===== src/rtl/mmu_pkg.sv =====
// Shared types and AXI encodings for the MMU read-path arbiter.
package mmu_pkg;

    typedef enum logic [1:0] {
        IDLE = 2'd0,
        ADDR = 2'd1,
        DATA = 2'd2
    } state_t;

    localparam logic [1:0] AXI_BURST_FIXED = 2'b00;
    localparam logic [1:0] AXI_BURST_INCR  = 2'b01;
    localparam logic [2:0] AXI_SIZE_WORD   = 3'b010;

endpackage


===== src/rtl/mmu_rr_arbiter.sv =====
// Combinational request arbiter: round-robin from a pointer, or fixed
// priority with port 0 highest. The pointer register lives in the parent.
module mmu_rr_arbiter #(
    parameter int NPORT   = 2,
    parameter int RR_MODE = 1,
    parameter int IW      = (NPORT > 1) ? $clog2(NPORT) : 1
) (
    input  logic [NPORT-1:0] req,
    input  logic [IW-1:0]    ptr,
    output logic [NPORT-1:0] grant,
    output logic [IW-1:0]    grant_idx,
    output logic             any
);

    logic          found;
    logic [IW:0]   sum;
    logic [IW-1:0] cand;

    // Walk the ports starting at the pointer (or at 0) and take the first requester
    always_comb begin
        grant     = '0;
        grant_idx = '0;
        found     = 1'b0;
        sum       = '0;
        cand      = '0;
        for (int i = 0; i < NPORT; i++) begin
            if (RR_MODE != 0) begin
                sum = {1'b0, ptr} + (IW+1)'(i);
                if (sum >= (IW+1)'(NPORT)) begin
                    sum = sum - (IW+1)'(NPORT);
                end
                cand = sum[IW-1:0];
            end else begin
                cand = IW'(i);
            end
            if (!found && req[cand]) begin
                found       = 1'b1;
                grant[cand] = 1'b1;
                grant_idx   = cand;
            end
        end
    end

    assign any = |req;

endmodule


===== src/rtl/mmu_axi_read_arb.sv =====
// Arbitrates NPORT read requesters onto one AXI read port, one transaction
// in flight, and steers returning beats back to the granted requester.
module mmu_axi_read_arb
    import mmu_pkg::*;
#(
    parameter int NPORT     = 2,
    parameter int BURST_LEN = 16,
    parameter int RR_MODE   = 1
) (
    input  logic                 clk,
    input  logic                 rst,
    input  logic [NPORT-1:0]     req_valid,
    input  logic [32*NPORT-1:0]  req_addr,
    input  logic [NPORT-1:0]     req_single,
    output logic [NPORT-1:0]     req_ready,
    output logic [31:0]          resp_data,
    output logic [NPORT-1:0]     resp_valid,
    output logic [NPORT-1:0]     resp_last,
    output logic [NPORT-1:0]     resp_err,
    output logic [3:0]           arid,
    output logic [31:0]          araddr,
    output logic [7:0]           arlen,
    output logic [2:0]           arsize,
    output logic [1:0]           arburst,
    output logic                 arvalid,
    input  logic                 arready,
    input  logic [3:0]           rid,
    input  logic [31:0]          rdata,
    input  logic [1:0]           rresp,
    input  logic                 rlast,
    input  logic                 rvalid,
    output logic                 rready
);

    localparam int IW = (NPORT > 1) ? $clog2(NPORT) : 1;

    state_t          state;
    logic [IW-1:0]   ptr;
    logic [IW-1:0]   grant_q;
    logic [31:0]     addr_q;
    logic [7:0]      len_q;
    logic [1:0]      burst_q;
    logic            arvalid_q;

    logic [NPORT-1:0] arb_grant;
    logic [IW-1:0]    win_idx;
    logic             arb_any;
    logic [31:0]      sel_addr;
    logic             sel_single;
    logic             beat_hit;

    mmu_rr_arbiter #(
        .NPORT   (NPORT),
        .RR_MODE (RR_MODE),
        .IW      (IW)
    ) u_arb (
        .req       (req_valid),
        .ptr       (ptr),
        .grant     (arb_grant),
        .grant_idx (win_idx),
        .any       (arb_any)
    );

    // Pick the winner's address and mode by OR-ing through the one-hot grant
    always_comb begin
        sel_addr   = '0;
        sel_single = 1'b0;
        for (int k = 0; k < NPORT; k++) begin
            if (arb_grant[k]) begin
                sel_addr   = sel_addr | req_addr[32*k +: 32];
                sel_single = sel_single | req_single[k];
            end
        end
    end

    assign beat_hit = (state == DATA) && rvalid && (rid == 4'(grant_q));

    // Transaction FSM: latch winner, present address, wait for the last matching beat
    always_ff @(posedge clk or posedge rst) begin
        if (rst) begin
            state     <= IDLE;
            ptr       <= '0;
            grant_q   <= '0;
            addr_q    <= '0;
            len_q     <= '0;
            burst_q   <= '0;
            arvalid_q <= 1'b0;
        end else begin
            case (state)
                IDLE: begin
                    if (arb_any) begin
                        grant_q   <= win_idx;
                        addr_q    <= sel_addr;
                        arvalid_q <= 1'b1;
                        state     <= ADDR;
                        if (sel_single) begin
                            len_q   <= 8'd0;
                            burst_q <= AXI_BURST_FIXED;
                        end else begin
                            len_q   <= 8'(BURST_LEN - 1);
                            burst_q <= AXI_BURST_INCR;
                        end
                    end
                end
                ADDR: begin
                    if (arready) begin
                        arvalid_q <= 1'b0;
                        state     <= DATA;
                    end
                end
                DATA: begin
                    if (beat_hit && rlast) begin
                        state <= IDLE;
                        ptr   <= (grant_q == IW'(NPORT - 1)) ? '0 : grant_q + 1'b1;
                    end
                end
                default: state <= IDLE;
            endcase
        end
    end

    // Steer the acceptance pulse and matching read beats to the granted port only
    always_comb begin
        req_ready  = '0;
        resp_valid = '0;
        resp_last  = '0;
        resp_err   = '0;
        resp_data  = '0;
        if (arvalid_q && arready) begin
            req_ready[grant_q] = 1'b1;
        end
        if (beat_hit) begin
            resp_valid[grant_q] = 1'b1;
            resp_data           = rdata;
            resp_last[grant_q]  = rlast;
            resp_err[grant_q]   = (rresp != 2'b00);
        end
    end

    assign arid    = 4'(grant_q);
    assign araddr  = addr_q;
    assign arlen   = len_q;
    assign arsize  = AXI_SIZE_WORD;
    assign arburst = burst_q;
    assign arvalid = arvalid_q;
    assign rready  = 1'b1;

endmodule


===== config.mk =====
export PLATFORM = ihp-sg13g2
export DESIGN_NAME = mmu_axi_read_arb
export DESIGN_NICKNAME = d
export VERILOG_FILES = /design/src/rtl/mmu_pkg.sv /design/src/rtl/mmu_rr_arbiter.sv /design/src/rtl/mmu_axi_read_arb.sv
export SDC_FILE = /design/constraint.sdc
export NUM_CORES = 1
export LEC_CHECK = 0
export BUFFER_PORTS_ARGS = -buffer_cell sg13g2_buf_2
export CAP_MARGIN = 5
export CORE_ASPECT_RATIO = 1.1
export CORE_UTILIZATION = 37
export CTS_CLUSTER_SIZE = 4
export DETAILED_ROUTE_END_ITERATION = 16
export GPL_TIMING_DRIVEN = 0
export HOLD_SLACK_MARGIN = 0.02
export MAX_ROUTING_LAYER = Metal4
export PLACE_DENSITY = 0.77
export SLEW_MARGIN = 20
export SYNTH_ARGS = -nofsm -noshare
export SYNTH_HDL_FRONTEND = slang
export SYNTH_HIERARCHICAL = 1
export SYNTH_SLANG_ARGS = --single-unit

===== constraint.sdc =====
create_clock -name clk -period 0.9 [get_ports clk]
set_input_delay 0.135 -clock clk [delete_from_list [all_inputs] [get_ports clk]]
set_output_delay 0.135 -clock clk [all_outputs]
set_load 0.005 [all_outputs]

===== ihp-sg13g2_excerpts/config.mk =====
# Excerpt of ihp-sg13g2/config.mk
# A value set with ?= is a default, which the design's own settings replace.
export DONT_USE_CELLS += \
sg13g2_lgcp_1 \
sg13g2_sighold \
sg13g2_slgcp_1 \
sg13g2_dfrbp_2
export IO_PLACER_V ?= Metal2
export IO_PLACER_H ?= Metal3
export CORE_MARGIN ?= 17.5
export PLACE_DENSITY ?= 0.65
export MIN_ROUTING_LAYER    ?= Metal2
export MAX_ROUTING_LAYER    ?= Metal5

===== ihp-sg13g2_excerpts/tech.lef =====
# Excerpt of ihp-sg13g2/lef/sg13g2_tech.lef
LAYER Metal1
  TYPE ROUTING ;
  DIRECTION HORIZONTAL ;
  PITCH 0.42 ;
  WIDTH 0.16 ;
END Metal1
LAYER Metal2
  TYPE ROUTING ;
  DIRECTION VERTICAL ;
  PITCH 0.48 ;
  WIDTH 0.20 ;
END Metal2
LAYER Metal3
  TYPE ROUTING ;
  DIRECTION HORIZONTAL ;
  PITCH 0.42 ;
  WIDTH 0.20 ;
END Metal3
LAYER Metal4
  TYPE ROUTING ;
  DIRECTION VERTICAL ;
  PITCH 0.48 ;
  WIDTH 0.20 ;
END Metal4
LAYER Metal5
  TYPE ROUTING ;
  DIRECTION HORIZONTAL ;
  PITCH 0.42 ;
  WIDTH 0.20 ;
END Metal5
# Excerpt of ihp-sg13g2/lef/sg13g2_stdcell.lef
SITE CoreSite
  CLASS CORE ;
  SIZE 0.48 BY 3.78 ;
END CoreSite

===== ihp-sg13g2_excerpts/setRC.tcl =====
# Excerpt of ihp-sg13g2/setRC.tcl
# kohm/um and pF/um, for estimates until the routed wires are extracted.
set_layer_rc -layer Metal2 -resistance 2.53519E-03 -capacitance 1.69121E-04
set_layer_rc -layer Metal3 -resistance 1.54329E-03 -capacitance 1.82832E-04
set_layer_rc -layer Metal4 -resistance 6.31424E-04 -capacitance 1.66454E-04
set_layer_rc -layer Metal5 -resistance 6.84051E-04 -capacitance 8.57431E-05
set_wire_rc -signal -resistance 2.07259E-03 -capacitance 1.73072E-04
set_wire_rc -clock -resistance 2.48603E-03 -capacitance 1.44812E-04

===== ihp-sg13g2_excerpts/cells.lib =====
/* Excerpt of the cell library that the flow read, with its values unchanged. Cells: for some kinds
   of gate, the type with the most total area after synthesis of the first run. It also covers part
   of the worst setup path after layout of the first run. Delay tables are given for some arcs of
   that path, cut to the rows and columns near its slews and loads. The other tables are samples,
   cut to their first index points. Everything else is left out. */
/* ihp-sg13g2/lib/sg13g2_stdcell_typ_1p20V_25C.lib */
library (sg13g2_stdcell_typ_1p20V_25C) {
  delay_model : table_lookup;
  capacitive_load_unit (1,pf);
  leakage_power_unit : "1pW";
  time_unit : "1ns";
  voltage_unit : "1V";
  nom_temperature : 25;
  nom_voltage : 1.2;
  operating_conditions (sg13g2_stdcell_typ_1p20V_25C) {
    process : 1;
    temperature : 25;
    voltage : 1.2;
  }
  lu_table_template (TIMING_DELAY_7x7ds1) {
    variable_1 : input_net_transition;
    variable_2 : total_output_net_capacitance;
  }
  power_lut_template (passive_POWER_7x1ds1) {
    variable_1 : input_transition_time;
  }
  cell (sg13g2_a22oi_1) {
    area : 10.8486;
    cell_leakage_power : 138.865;
    pin (Y) {
      direction : "output";
      function : "!((A1*A2)+(B1*B2))";
      max_capacitance : 0.3;
    }
    pin (A1) {
      direction : "input";
      capacitance : 0.00310361;
    }
    pin (A2) {
      direction : "input";
      capacitance : 0.00309569;
    }
    pin (B1) {
      direction : "input";
      capacitance : 0.00303787;
    }
    pin (B2) {
      direction : "input";
      capacitance : 0.00301539;
    }
  }
  cell (sg13g2_and2_1) {
    area : 9.072;
    cell_leakage_power : 137.61;
    pin (X) {
      direction : "output";
      function : "(A*B)";
      max_capacitance : 0.3;
      timing () {
        related_pin : "A";
        timing_sense : positive_unate;
        timing_type : combinational;
        cell_rise (TIMING_DELAY_7x7ds1) {
          index_1 ("0.0186, 0.0966");
          index_2 ("0.001, 0.0234, 0.039");
          values ( \
            "0.0662975, 0.135082, 0.178785", \
            "0.0984872, 0.168245, 0.211872" \
          );
        }
      }
    }
    pin (A) {
      direction : "input";
      capacitance : 0.00254256;
    }
    pin (B) {
      direction : "input";
      capacitance : 0.00253612;
    }
  }
  cell (sg13g2_and4_1) {
    area : 14.5152;
    pin (X) {
      direction : "output";
      function : "(A*B*C*D)";
      max_capacitance : 0.3;
      timing () {
        related_pin : "A";
        timing_sense : positive_unate;
        timing_type : combinational;
        cell_rise (TIMING_DELAY_7x7ds1) {
          index_1 ("0.0186, 0.0966");
          index_2 ("0.001, 0.0234");
          values ( \
            "0.113783, 0.19665", \
            "0.14386, 0.227413" \
          );
        }
      }
    }
    pin (A) {
      direction : "input";
      capacitance : 0.00236977;
    }
    pin (B) {
      direction : "input";
      capacitance : 0.00249579;
    }
    pin (C) {
      direction : "input";
      capacitance : 0.00249119;
    }
    pin (D) {
      direction : "input";
      capacitance : 0.00249915;
    }
  }
  cell (sg13g2_buf_16) {
    area : 45.36;
    pin (X) {
      direction : "output";
      function : "A";
      max_capacitance : 4.8;
      timing () {
        related_pin : "A";
        timing_sense : positive_unate;
        timing_type : combinational;
        cell_rise (TIMING_DELAY_7x7ds1) {
          index_1 ("0.0186, 0.0966, 0.174");
          index_2 ("0.001, 0.3744");
          values ( \
            "0.0559696, 0.129942", \
            "0.09361, 0.168776", \
            "0.118026, 0.195208" \
          );
        }
      }
    }
    pin (A) {
      direction : "input";
      capacitance : 0.0170499;
    }
  }
  cell (sg13g2_dfrbpq_1) {
    area : 48.9888;
    cell_leakage_power : 510.516;
    pin (Q) {
      direction : "output";
      function : "IQ";
      max_capacitance : 0.3;
    }
    pin (CLK) {
      direction : "input";
      capacitance : 0.00276968;
      internal_power () {
        rise_power (passive_POWER_7x1ds1) {
          index_1 ("0.0186, 0.0966");
          values ( \
            "0.0110468, 0.0106605" \
          );
        }
      }
    }
    pin (D) {
      direction : "input";
      capacitance : 0.00141962;
    }
    pin (RESET_B) {
      direction : "input";
      capacitance : 0.00508666;
    }
    ff (IQ,IQN) {
      clear : "RESET_B'";
      clocked_on : "CLK";
      next_state : "D";
    }
  }
  cell (sg13g2_dfrbpq_2) {
    area : 50.8032;
    pin (Q) {
      direction : "output";
      function : "IQ";
      max_capacitance : 0.6;
      timing () {
        related_pin : "CLK";
        timing_sense : non_unate;
        timing_type : rising_edge;
        cell_rise (TIMING_DELAY_7x7ds1) {
          index_1 ("0.0186, 0.0966, 0.174");
          index_2 ("0.001, 0.0468");
          values ( \
            "0.167479, 0.239245", \
            "0.205028, 0.276785", \
            "0.230715, 0.302456" \
          );
        }
      }
    }
    pin (CLK) {
      direction : "input";
      capacitance : 0.00277906;
    }
    pin (D) {
      direction : "input";
      capacitance : 0.00142328;
    }
    pin (RESET_B) {
      direction : "input";
      capacitance : 0.00513072;
    }
    ff (IQ,IQN) {
      clear : "RESET_B'";
      clocked_on : "CLK";
      next_state : "D";
    }
  }
  cell (sg13g2_nor2b_2) {
    area : 12.7008;
    pin (Y) {
      direction : "output";
      function : "!(A+!B_N)";
      max_capacitance : 0.6;
      timing () {
        related_pin : "B_N";
        timing_sense : positive_unate;
        timing_type : combinational;
        cell_rise (TIMING_DELAY_7x7ds1) {
          index_1 ("0.0186, 0.0966");
          index_2 ("0.001, 0.0468");
          values ( \
            "0.0785573, 0.213982", \
            "0.116584, 0.252127" \
          );
        }
      }
    }
    pin (A) {
      direction : "input";
      capacitance : 0.00567165;
    }
    pin (B_N) {
      direction : "input";
      capacitance : 0.00268047;
    }
  }
  cell (sg13g2_o21ai_1) {
    area : 9.072;
    cell_leakage_power : 126.64;
    pin (Y) {
      direction : "output";
      function : "!((A1+A2)*B1)";
      max_capacitance : 0.3;
    }
    pin (A1) {
      direction : "input";
      capacitance : 0.00337155;
    }
    pin (A2) {
      direction : "input";
      capacitance : 0.0033406;
    }
    pin (B1) {
      direction : "input";
      capacitance : 0.00320963;
    }
  }
}

# Yosys cells after proc, flatten, opt, wreduce, memory -nomap -nowiden
# Index checks and enable logic that the tools add are counted.
[op_classes]
addsub = 4
magnitude_cmp = 8
n_eq_ne = 6
n_mux = 36
bitwise_logic = 5
reduce_logical = 17
[op_table]
columns = ["operator", "count"]
rows = [
  ["32-bit 2-to-1 mux", 3],
  ["32-bit bitwise OR", 1],
  ["1-bit 2-to-1 mux", 18],
  ["2-bit 2-to-1 mux", 9],
  ["1-bit logical AND", 8],
  ["1-bit by 2-bit < comparator with 1-bit output, second input constant", 3],
  ["2-bit case mux with 3 select lines", 1],
  ["3-bit AND reduction", 2],
  ["2-bit AND", 2],
  ["4-bit by 1-bit equality test with 1-bit output", 1],
  ["4-bit 2-to-1 mux", 1],
  ["2-bit != test, second input constant", 2],
  ["2-bit AND reduction", 2],
  ["2-bit nonzero test", 2],
  ["1-bit demux with 1-bit select", 3],
  ["1-bit >= comparator, second input constant", 3],
  ["1-bit by 1-bit adder with 2-bit output, second input constant", 1],
  ["2-bit by 1-bit equality test with 1-bit output, second input constant", 1],
  ["2-bit equality test, second input constant", 1],
  ["1-bit by 2-bit >= comparator with 1-bit output, second input constant", 1],
  ["2-bit >= comparator, second input constant", 1],
  ["2-bit zero test", 1],
  ["2-bit by 1-bit != test with 1-bit output, second input constant", 1],
  ["2-bit bitwise OR", 1],
  ["6 further kinds", 7],
]
[totals]
ff_bits = 47
inputBits = 111
output_inout_bits = 91
elab_cells = 83

# Longest topological paths before layout
# Gate-level depths: netlist of the first run.
[depth]
depth_word = 13
depth_mapped = 7
ltp_nobuf = 5

# Modules after synthesis
# Netlist of the first run, hierarchy kept.
[modules_own_cells]
columns = ["mod", "instances", "cells_per_inst", "area_each_um2", "seq_area_each_um2"]
rows = [
  ["mmu_axi_read_arb", 1, 245, 3785.4, 1861.6],
  ["mmu_rr_arbiter", 1, 6, 49.0, 0.0],
]

# Worst setup path before layout of the first run
# No wires, ideal clock.
[synth_timing]
path_kind = "register -> register"
start = "register ptr"
end = "register addr_q[0], in the netlist araddr[0]"
setup_ps = 128
arrival_time_ps = 811
required_ps = 772
slack_ps = -40
path_stages_with_launch = 8
path_buffers = 3
synth_period_minus_slack_ps = 940
path_cell_list = "dfrbpq_1 -> nand2b_1 -> and2_1 -> buf_1 -> buf_1 -> buf_1 -> a22oi_1 -> o21ai_1"
[synth_between]
elab_cells_between_ends = 30
classes_between = "add/sub: 3; order compare: 6; mux: 15; bitwise: 2; reduce/logical: 4"
[synth_rtl]
columns = ["item", "line_no", "source"]
rows = [
  ["from (decl)", "mmu_axi_read_arb.sv:38", "logic [IW-1:0] ptr;"],
  ["from (signal assigned)", "mmu_axi_read_arb.sv:114", "ptr <= (grant_q == IW'(NPORT - 1)) ? '0 : grant_q + 1'b1;"],
  ["1-bit by 1-bit adder with 2-bit output (tied with other cells)", "mmu_rr_arbiter.sv:28", "sum = {1'b0, ptr} + (IW+1)'(i);"],
  ["2-bit >= comparator (tied with other cells)", "mmu_rr_arbiter.sv:29", "if (sum >= (IW+1)'(NPORT)) begin"],
  ["1-bit 2-to-1 mux (tied with other cells)", "mmu_rr_arbiter.sv:29", ""],
  ["1-bit by 2-bit < comparator with 1-bit output (implied by the code) (tied with other cells)", "mmu_rr_arbiter.sv:38", "grant[cand] = 1'b1;"],
  ["1-bit logical AND (implied by the code) or 1-bit 2-to-1 mux (tied branches)", "mmu_rr_arbiter.sv:38", ""],
  ["1-bit 2-to-1 mux (implied by the code) or 1-bit demux with 1-bit select (tied branches)", "mmu_rr_arbiter.sv:38", ""],
  ["1-bit demux with 1-bit select or 2-bit 2-to-1 mux (tied branches)", "mmu_rr_arbiter.sv:38, mmu_rr_arbiter.sv:36", ""],
  ["2-bit bitwise OR (no source line)", "n/a", ""],
  ["2-bit 2-to-1 mux (*)", "mmu_rr_arbiter.sv:36", "if (!found && req[cand]) begin"],
  ["via arb_grant[1]", "mmu_axi_read_arb.sv:45", "logic [NPORT-1:0] arb_grant;"],
  ["32-bit 2-to-1 mux (*)", "mmu_axi_read_arb.sv:69", "if (arb_grant[k]) begin"],
  ["to (signal assigned)", "mmu_axi_read_arb.sv:93", "addr_q <= sel_addr;"],
  ["to (decl)", "mmu_axi_read_arb.sv:40", "logic [31:0] addr_q;"],
]
# Mark *: on every way through the listed nets, which the timed path passes. The rest lies on a longest branch. The select of a mux whose other input is x is not followed.
# A chain may end at the register's enable or synchronous reset.

# Worst setup path in the final report of the first run
[layout_timing]
start = "register state[1]"
end = "output resp_data[2]"
[layout_between]
elab_chain_cells = 4
[layout_lines]
columns = ["item", "line_no", "source"]
rows = [
  ["from (decl)", "mmu_axi_read_arb.sv:37", "state_t state;"],
  ["from (signal assigned)", "mmu_axi_read_arb.sv:81", "state <= IDLE;"],
  ["from (signal assigned)", "mmu_axi_read_arb.sv:95", "state <= ADDR;"],
  ["from (signal assigned)", "mmu_axi_read_arb.sv:108", "state <= DATA;"],
  ["2-bit equality test", "mmu_axi_read_arb.sv:76", "assign beat_hit = (state == DATA) && rvalid && (rid == 4'(grant_q));"],
  ["1-bit logical AND (2 in series)", "mmu_axi_read_arb.sv:76", ""],
  ["32-bit 2-to-1 mux", "mmu_axi_read_arb.sv:132", "if (beat_hit) begin"],
  ["to (decl)", "mmu_axi_read_arb.sv:16", "output logic [31:0] resp_data,"],
]
# Every way passes these cells.

# Use of the excerpt's cells after synthesis of the first run
[synth_cell_usage]
columns = ["cell_type", "count", "total_area_um2"]
rows = [
  ["dfrbpq_1", 38, 1861.6],
  ["a22oi_1", 32, 347.2],
  ["o21ai_1", 36, 326.6],
  ["and2_1", 33, 299.4],
  ["and4_1", 1, 14.5],
  ["nor2b_2", 1, 12.7],
  ["other types (22)", 110, 972.5],
  ["all cells", 251, 3834.4],
]

# Cell delays on the worst setup path of the routed design of the first run
# Loads are pin plus wire capacitance. Wire resistance can move a delay away from a plain table lookup.
[layout_launch]
path_kind = "register -> output"
launch_clock_arrival_ns = 0.2250
[layout_path_arcs]
columns = ["cell_type", "arc", "edge_in_out", "wire_delay_in_ns", "in_slew_ns", "output_load_pF", "arc_delay_ns"]
rows = [
  ["dfrbpq_2", "CLK to Q", "rise to rise", 0.0000, 0.0415, 0.0138, 0.1985],
  ["nor2b_2", "B_N to Y", "rise to rise", 0.0002, 0.0414, 0.0082, 0.1111],
  ["and4_1", "A to X", "rise to rise", 0.0001, 0.0570, 0.0091, 0.1588],
  ["buf_8", "A to X", "rise to rise", 0.0000, 0.0607, 0.0657, 0.1013],
  ["buf_16", "A to X", "rise to rise", 0.0011, 0.0456, 0.0300, 0.0746],
  ["buf_16", "A to X", "rise to rise", 0.0007, 0.0225, 0.0326, 0.0640],
  ["and2_1", "A to X", "rise to rise", 0.0004, 0.0220, 0.0038, 0.0762],
  ["buf_2", "A to X", "rise to rise", 0.0000, 0.0288, 0.0141, 0.0809],
]
[layout_path_end]
arrival_time_ns = 1.0931
required_ns = 0.7650
slack_ns = -0.3281

==> results.yml, run 1 <==
clock_tree:
  root_buffer: "buf_4"
  htreeDepth: 3
  clk_path_buf_depth: 2
  cts_hold_buf: 0
  cts.clk_slew.worst_paths_ps: 40
  cts_buffers: 9
  cts_tree: "built"
  clkSinkCount: 38
  clk_latency_ps: 220
logic_synthesis:
  ys_ff_latch: 38
  synthCells: 251
  synthTopCellsByCount: "nand2_1 (39), dfrbpq_1 (38), o21ai_1 (36), and2_1 (33), a22oi_1 (32)"
  ys.warnings.count: 4
  synthFlopType: "dfrbpq_1"
  ys_seq_area_share_pct: 48.5
  synthTopCellsByArea: "dfrbpq_1 (49%), a22oi_1 (9.1%), o21ai_1 (8.5%)"
  syn_area_sq_um: 3840
  synth_top_area_cell: "dfrbpq_1"
  synth.distinct_cells: 28
  synth_most_common_cell: "nand2_1"
  avgSynthCellArea_sq_um: 15.3
  yosysTopAreaCellShare_pct: 48.5
setup_path:
  crit_path_end_kind: "output pin"
  rr_worst_depth: 8
  critPathArrivalTime_ps: 1090
  cp.required_ps: 760
  cp-start-kind: "flop"
  cp_max_fo: 8
  startpoint: "state[1]"
  worstSetupPathType: "flop to output pin"
  reg2reg_to: "araddr[15]"
  rr_startpoint: "state[1]"
  critPathCapture: "resp_data[2]"
  r2r_slack_ps: -80
sta:
  drv_fanout: 0
  worst_clock_skew_ps: 3.33
  max_freq_ghz: 0.814
  tightest_slew_ps: 250
  period_minus_slack_ps: 1230
  hold_viol: 0
  slew_viol_final: 0
  setup_tns_ps: -12830
  rsz0062_at_grt: "yes"
  post-route-period-util_pct: 136
  relSlewSlack_pct: 90.0
  setup_violations: 70
  holdWs_ps: 123
  fin_ws_ps: -328
power_and_ir_drop:
  powerDensity_nw_per_um2: 1080
  total_power_mw: 7.57
  p_leak_nw: 252
  ir_worst_vdd_mv: 14.8
grt:
  grt_pass1_vias: 2628
  track_usage_pct: 13.2
  grt_max_degree: 9
  grtUsagemetal3_pct: 15.1
  metal4_usage_pct: 0
  grtUsagemetal2_pct: 23.6
  antenna_found_initial: 0
  gr-total-overflow: 0
  grt_pass1_wl_mm: 19.0
  gr-max-usage-layer: "Metal2"
floorplan:
  initial_core_util_pct: 39.0
  die_x_um: 132
  num_rows: 27
  die_h_um: 142
  num_io_pins: 202
  n_tap_cell: 0
  die_area_sq_um: 18700
  core_area_sq_um: 9850
route:
  drc: 0
  ant_nets: 0
  vias: 2592
  first_pass_iters: 4
  wirelength_mm: 13.7
  drtIter0Drc: 144
  wl_per_cell_um: 27.1
  vias_per_cell: 5.13
layout:
  stdcell_count: 505
  antenna_cells: 0
  drive_gt1_share_pct: 49.7
  n_fill_cell: 451
  syn2layout_area_growth_pct: 82.8
  fin_nets: 616
  regArea_sq_um: 1870
  finalInstanceArea_sq_um: 7010
  final_core_util_pct: 71.2
  multi_input_area_sq_um: 1560
place:
  place_inst: 472
  gp_congestion: 0.777
  dp_slack_ps: -530
  port_buffers: 189
  placed_cell_area_sq_um: 5780
  dpl.hpwl_mm: 11.0
run:
  drv_cap: 0
outcome:
  status: "complete, but fails checks"
  violations: "setup timing"
hold_path:
  min_path_type: "input pin to flop"
-- routing by layer --
layer / vias to the layer above / share of wire (%) / wire length [um]
Metal1: 1370 / - / -
Metal4: 0 / 3.0 / 404
Metal2: 1155 / 51 / 6920
Metal3: 67 / 46 / 6350
Metal5: - / 0 / 0
-- worst max-delay path, stage by stage (launching register included) --
cell,delay [ps]
dfrbpq_2,200
nor2b_2,110
and4_1,160
buf_8,100
buf_16,70
buf_16,60
and2_1,80
buf_2,80
-- sequential cells by signal, summed over array words and instances (netlist names) --
register,flops
arvalid,1
grant_q,1
arlen,1
state,2
ptr,1
araddr,32
-- final cells by class --
| type | count | area share [%] |
|---|---|---|
| Buffer | 36 | 10.6 |
| Clock buffer | 9 | 1.86 |
| Clock inverter | 2 | 0.155 |
| Inverter | 6 | 0.492 |
| Multi-Input combinational cell | 167 | 22.3 |
| Sequential cell | 38 | 26.6 |
| Tie cell | 12 | 1.24 |
| Timing Repair Buffer | 235 | 36.7 |
-- how the worst min path moves through the flow --
stage                             start          to  cells past startpoint
after floorplan                state[1]    state[0]                      1
after global placement       araddr[11]  araddr[11]                      2
after detailed placement     araddr[18]  araddr[18]                      2
after CTS                  req_addr[63]  araddr[31]                      3
after global routing      req_single[1]    arlen[2]                      3
final                     req_single[1]    arlen[2]                      3
-- timing repair --
| action | CTS | global route |
|---|---|---|
| pin swaps | 9 | 57 |
| gates resized for setup | 69 | 39 |
| setup endpoints to repair | 74 | 74 |
| setup buffers | 13 | 12 |
-- report_power, final --
part           switching (mW)  total [mW]  internal (mW)
Combinational            1.27        3.29           2.02
Sequential              0.262        3.51           3.25
Clock                   0.388       0.761          0.373
Total                    1.92        7.57           5.65
-- placed cells by master, fill, tap and decap left out, types with 2 or more instances in the layout --
| master | count |
|---|---|
| nor2b_2 | 2 |
| a21o_1 | 2 |
| dfrbpq_2 | 3 |
| and2_1 | 32 |
| buf_4 | 13 |
| tielo | 10 |
| buf_16 | 20 |
| nand2_2 | 5 |
| a21oi_1 | 2 |
| buf_1 | 43 |
| tiehi | 2 |
| buf_8 | 13 |
| nor2_1 | 6 |
| inv_1 | 7 |
| nor3_1 | 2 |
| dfrbpq_1 | 35 |
| o21ai_1 | 36 |
| buf_2 | 191 |
| a22oi_1 | 32 |
| nand2_1 | 35 |
-- cells by family (layout without fill, tap and decap cells) --
kind of cell / after synthesis / count (layout) / share of synthesized area [%]
AND/OR/NAND/NOR: 92 / 92 / 20.2
AO/OA/AOI/OAI: 73 / 73 / 19.1
buffers and inverters: 44 / 288 / 10.9
flip-flops: 38 / 38 / 48.5
other: 2 / 12 / 0.379
XOR/XNOR: 1 / 1 / 0.379
multiplexers: 1 / 1 / 0.473
Note: power is estimated with default switching activity, not from simulation.
==> inputs of run 2 (changes only) <==
Settings changed: CORE_ASPECT_RATIO 1.1 to 1.75.
==> run 2 against run 1 <==
  * The flow still finishes with violations (setup timing)
  * Core utilization fell by 2.2 points
  * Global-route usage rose by 0.13 points
  * Maximum frequency fell by 2.8%
  * Clock skew rose by 1.0 ps
  * Die area rose by 1.5%
  * Setup slack got worse by 35 ps
  * Non-clock buffer count rose by 5
  * Critical path depth did not move
  * Clock power fell by 2%
  * Final area fell by 0.60%
  * Largest power group unchanged
==> results.yml, run 2 (synthesis results as in run 1) <==
clock_tree:
  cts_hold_buf: 0
  clk_latency_ps: 220
  clk_path_buf_depth: 2
  htreeDepth: 3
  cts_buffers: 9
  cts.clk_slew.worst_paths_ps: 40
  root_buffer: "buf_4"
  clkSinkCount: 38
  cts_tree: "built"
layout:
  final_cell_mix: "buf_2 (195), buf_1 (42), nand2_1 (38)"
  syn2layout_area_growth_pct: 81.7
  antenna_cells: 0
  drive_gt1_share_pct: 50.4
  fin_nets: 621
  stdcell_count: 510
  largest_register_ffs: 32
  layout_commonest_cell: "buf_2"
hold_path:
  hold_start: "req_single[1]"
  hold_path_end: "arlen[2]"
  min_path_type: "input pin to flop"
  holdPathStages: 3
setup_path:
  worstSetupPathType: "flop to output pin"
  reg2reg_to: "state[1]"
  r2r_slack_ps: -180
  cp_slowest_cell: "dfrbpq_2"
  critical_path.cell_chain: "xnor2_1, and4_1, buf_8, buf_1, buf_8, and2_1, buf_2"
  cp_max_fo: 5
  crit_path_end_kind: "output pin"
  rr_startpoint: "grant_q"
  critPathArrivalTime_ps: 1130
  cp-start-kind: "flop"
  rr_worst_depth: 8
  path_common_cell: "buf_8"
  cp.required_ps: 760
  slowest_delay_ps: 200
floorplan:
  num_rows: 35
  core_area_sq_um: 10100
  die_x_um: 112
  initial_core_util_pct: 38.0
  num_io_pins: 202
  n_tap_cell: 0
  die_h_um: 170
  die_area_sq_um: 19000
sta:
  drv_fanout: 0
  slew_viol_final: 0
  period_minus_slack_ps: 1260
  tightest_slew_ps: 246
  fin_ws_ps: -363
  hold_viol: 0
  setup_violations: 70
  max_freq_ghz: 0.792
  relSlewSlack_pct: 90.2
  rsz0062_at_grt: "yes"
  setup_tns_ps: -13570
  post-route-period-util_pct: 140
  worst_clock_skew_ps: 4.35
  holdWs_ps: 129
place:
  gp_congestion: 0.657
  dpl.hpwl_mm: 11.2
  dp_slack_ps: -503
  place_inst: 472
  port_buffers: 189
route:
  vias: 2577
  drtIter0Drc: 157
  wl_per_cell_um: 27.3
  vias_per_cell: 5.05
  wirelength_mm: 13.9
  ant_nets: 0
  first_pass_iters: 4
  drc: 0
power_and_ir_drop:
  powerDensity_nw_per_um2: 1070
  internal-power_mw: 5.57
  pwr-share-clk_pct: 10.1
  p_leak_nw: 265
  p_sw_share_pct: 25.2
  ir_worst_vdd_mv: 11.1
  combPwrFrac_pct: 42.9
  netSwitchingPower_mw: 1.87
  power_frac_seq_pct: 47.0
  total_power_mw: 7.45
grt:
  gr-total-overflow: 0
  grt_pass1_vias: 2629
  grt_pass1_wl_mm: 19.6
  grt_max_degree: 9
  antenna_found_initial: 0
  track_usage_pct: 13.3
outcome:
  status: "complete, but fails checks"
  violations: "setup timing"
run:
  drv_cap: 0
==> run 2: changes by cell type in the layout (fill, tap and decap cells not counted) <==
cell	previous run	this run
buf_8	13	23
inv_2	1	3
buf_4	13	11
nand2_2	5	2
buf_2	191	195
dfrbpq_2	3	4
nand2_1	35	38
inv_1	7	5
buf_16	20	14
buf_1	43	42
dfrbpq_1	35	34
==> run 2: layer usage <==
metal	vias up	GRT usage, %	wire, um
Metal1	1381	-	-
Metal2	1151	27.1	8180
Metal3	45	12.9	5460
Metal4	0	0	314
Metal5	-	-	0
==> run 2: final cells by class <==
cell class	count	area, sq um
tie cells	12	87.1
multi-input cells	167	1550
clock inverters	2	10.9
clock buffers	9	131
fillers	508	3130
inverters	6	38.1
flip-flops and latches	38	1870
plain buffers	36	595
repair buffers	240	2690
==> run 2: power groups by stage <==
stage                     registers (mW)  clock network (mW)  logic (mW)
after floorplan                     3.49                   0       0.919
after global placement              3.49                   0        1.92
after detailed placement            3.51                   0        2.06
after CTS                           3.50               0.768        2.97
after global routing                3.55               0.842        3.42
final                               3.50               0.749        3.19
==> run 2: what timing repair did <==
action                     4_1_cts  5_1_grt
setup endpoints to repair       74       75
setup buffers                   21       14
pin swaps                       13       38
resized for setup               92       20
==> run 2: worst max path at each step <==
stage	to	cells after the start	startpoint
final	resp_data[19]	7	grant_q
after global routing	resp_data[19]	7	grant_q
after CTS	resp_err[1]	8	grant_q
after detailed placement	araddr[3]	9	req_valid[1]
after global placement	araddr[25]	7	ptr
after floorplan	araddr[0]	7	ptr
==> run 2: metrics by stage <==
stage | util, % | instance area (sq um)
floorplan | - | 3910
global placement | 55.7 | 5620
detailed placement | 57.3 | 5780
CTS | 66.6 | 6730
global route | 69.0 | 6970
finish | 69.0 | 6970
==> run 2: worst max-delay path, delay by kind of cell, from the launching register on <==
kind / cells / cell delay, ps
buffers and inverters: 4 / 350
and+or+nand+nor: 2 / 260
DFF: 1 / 200
xor gates and xnor gates: 1 / 100
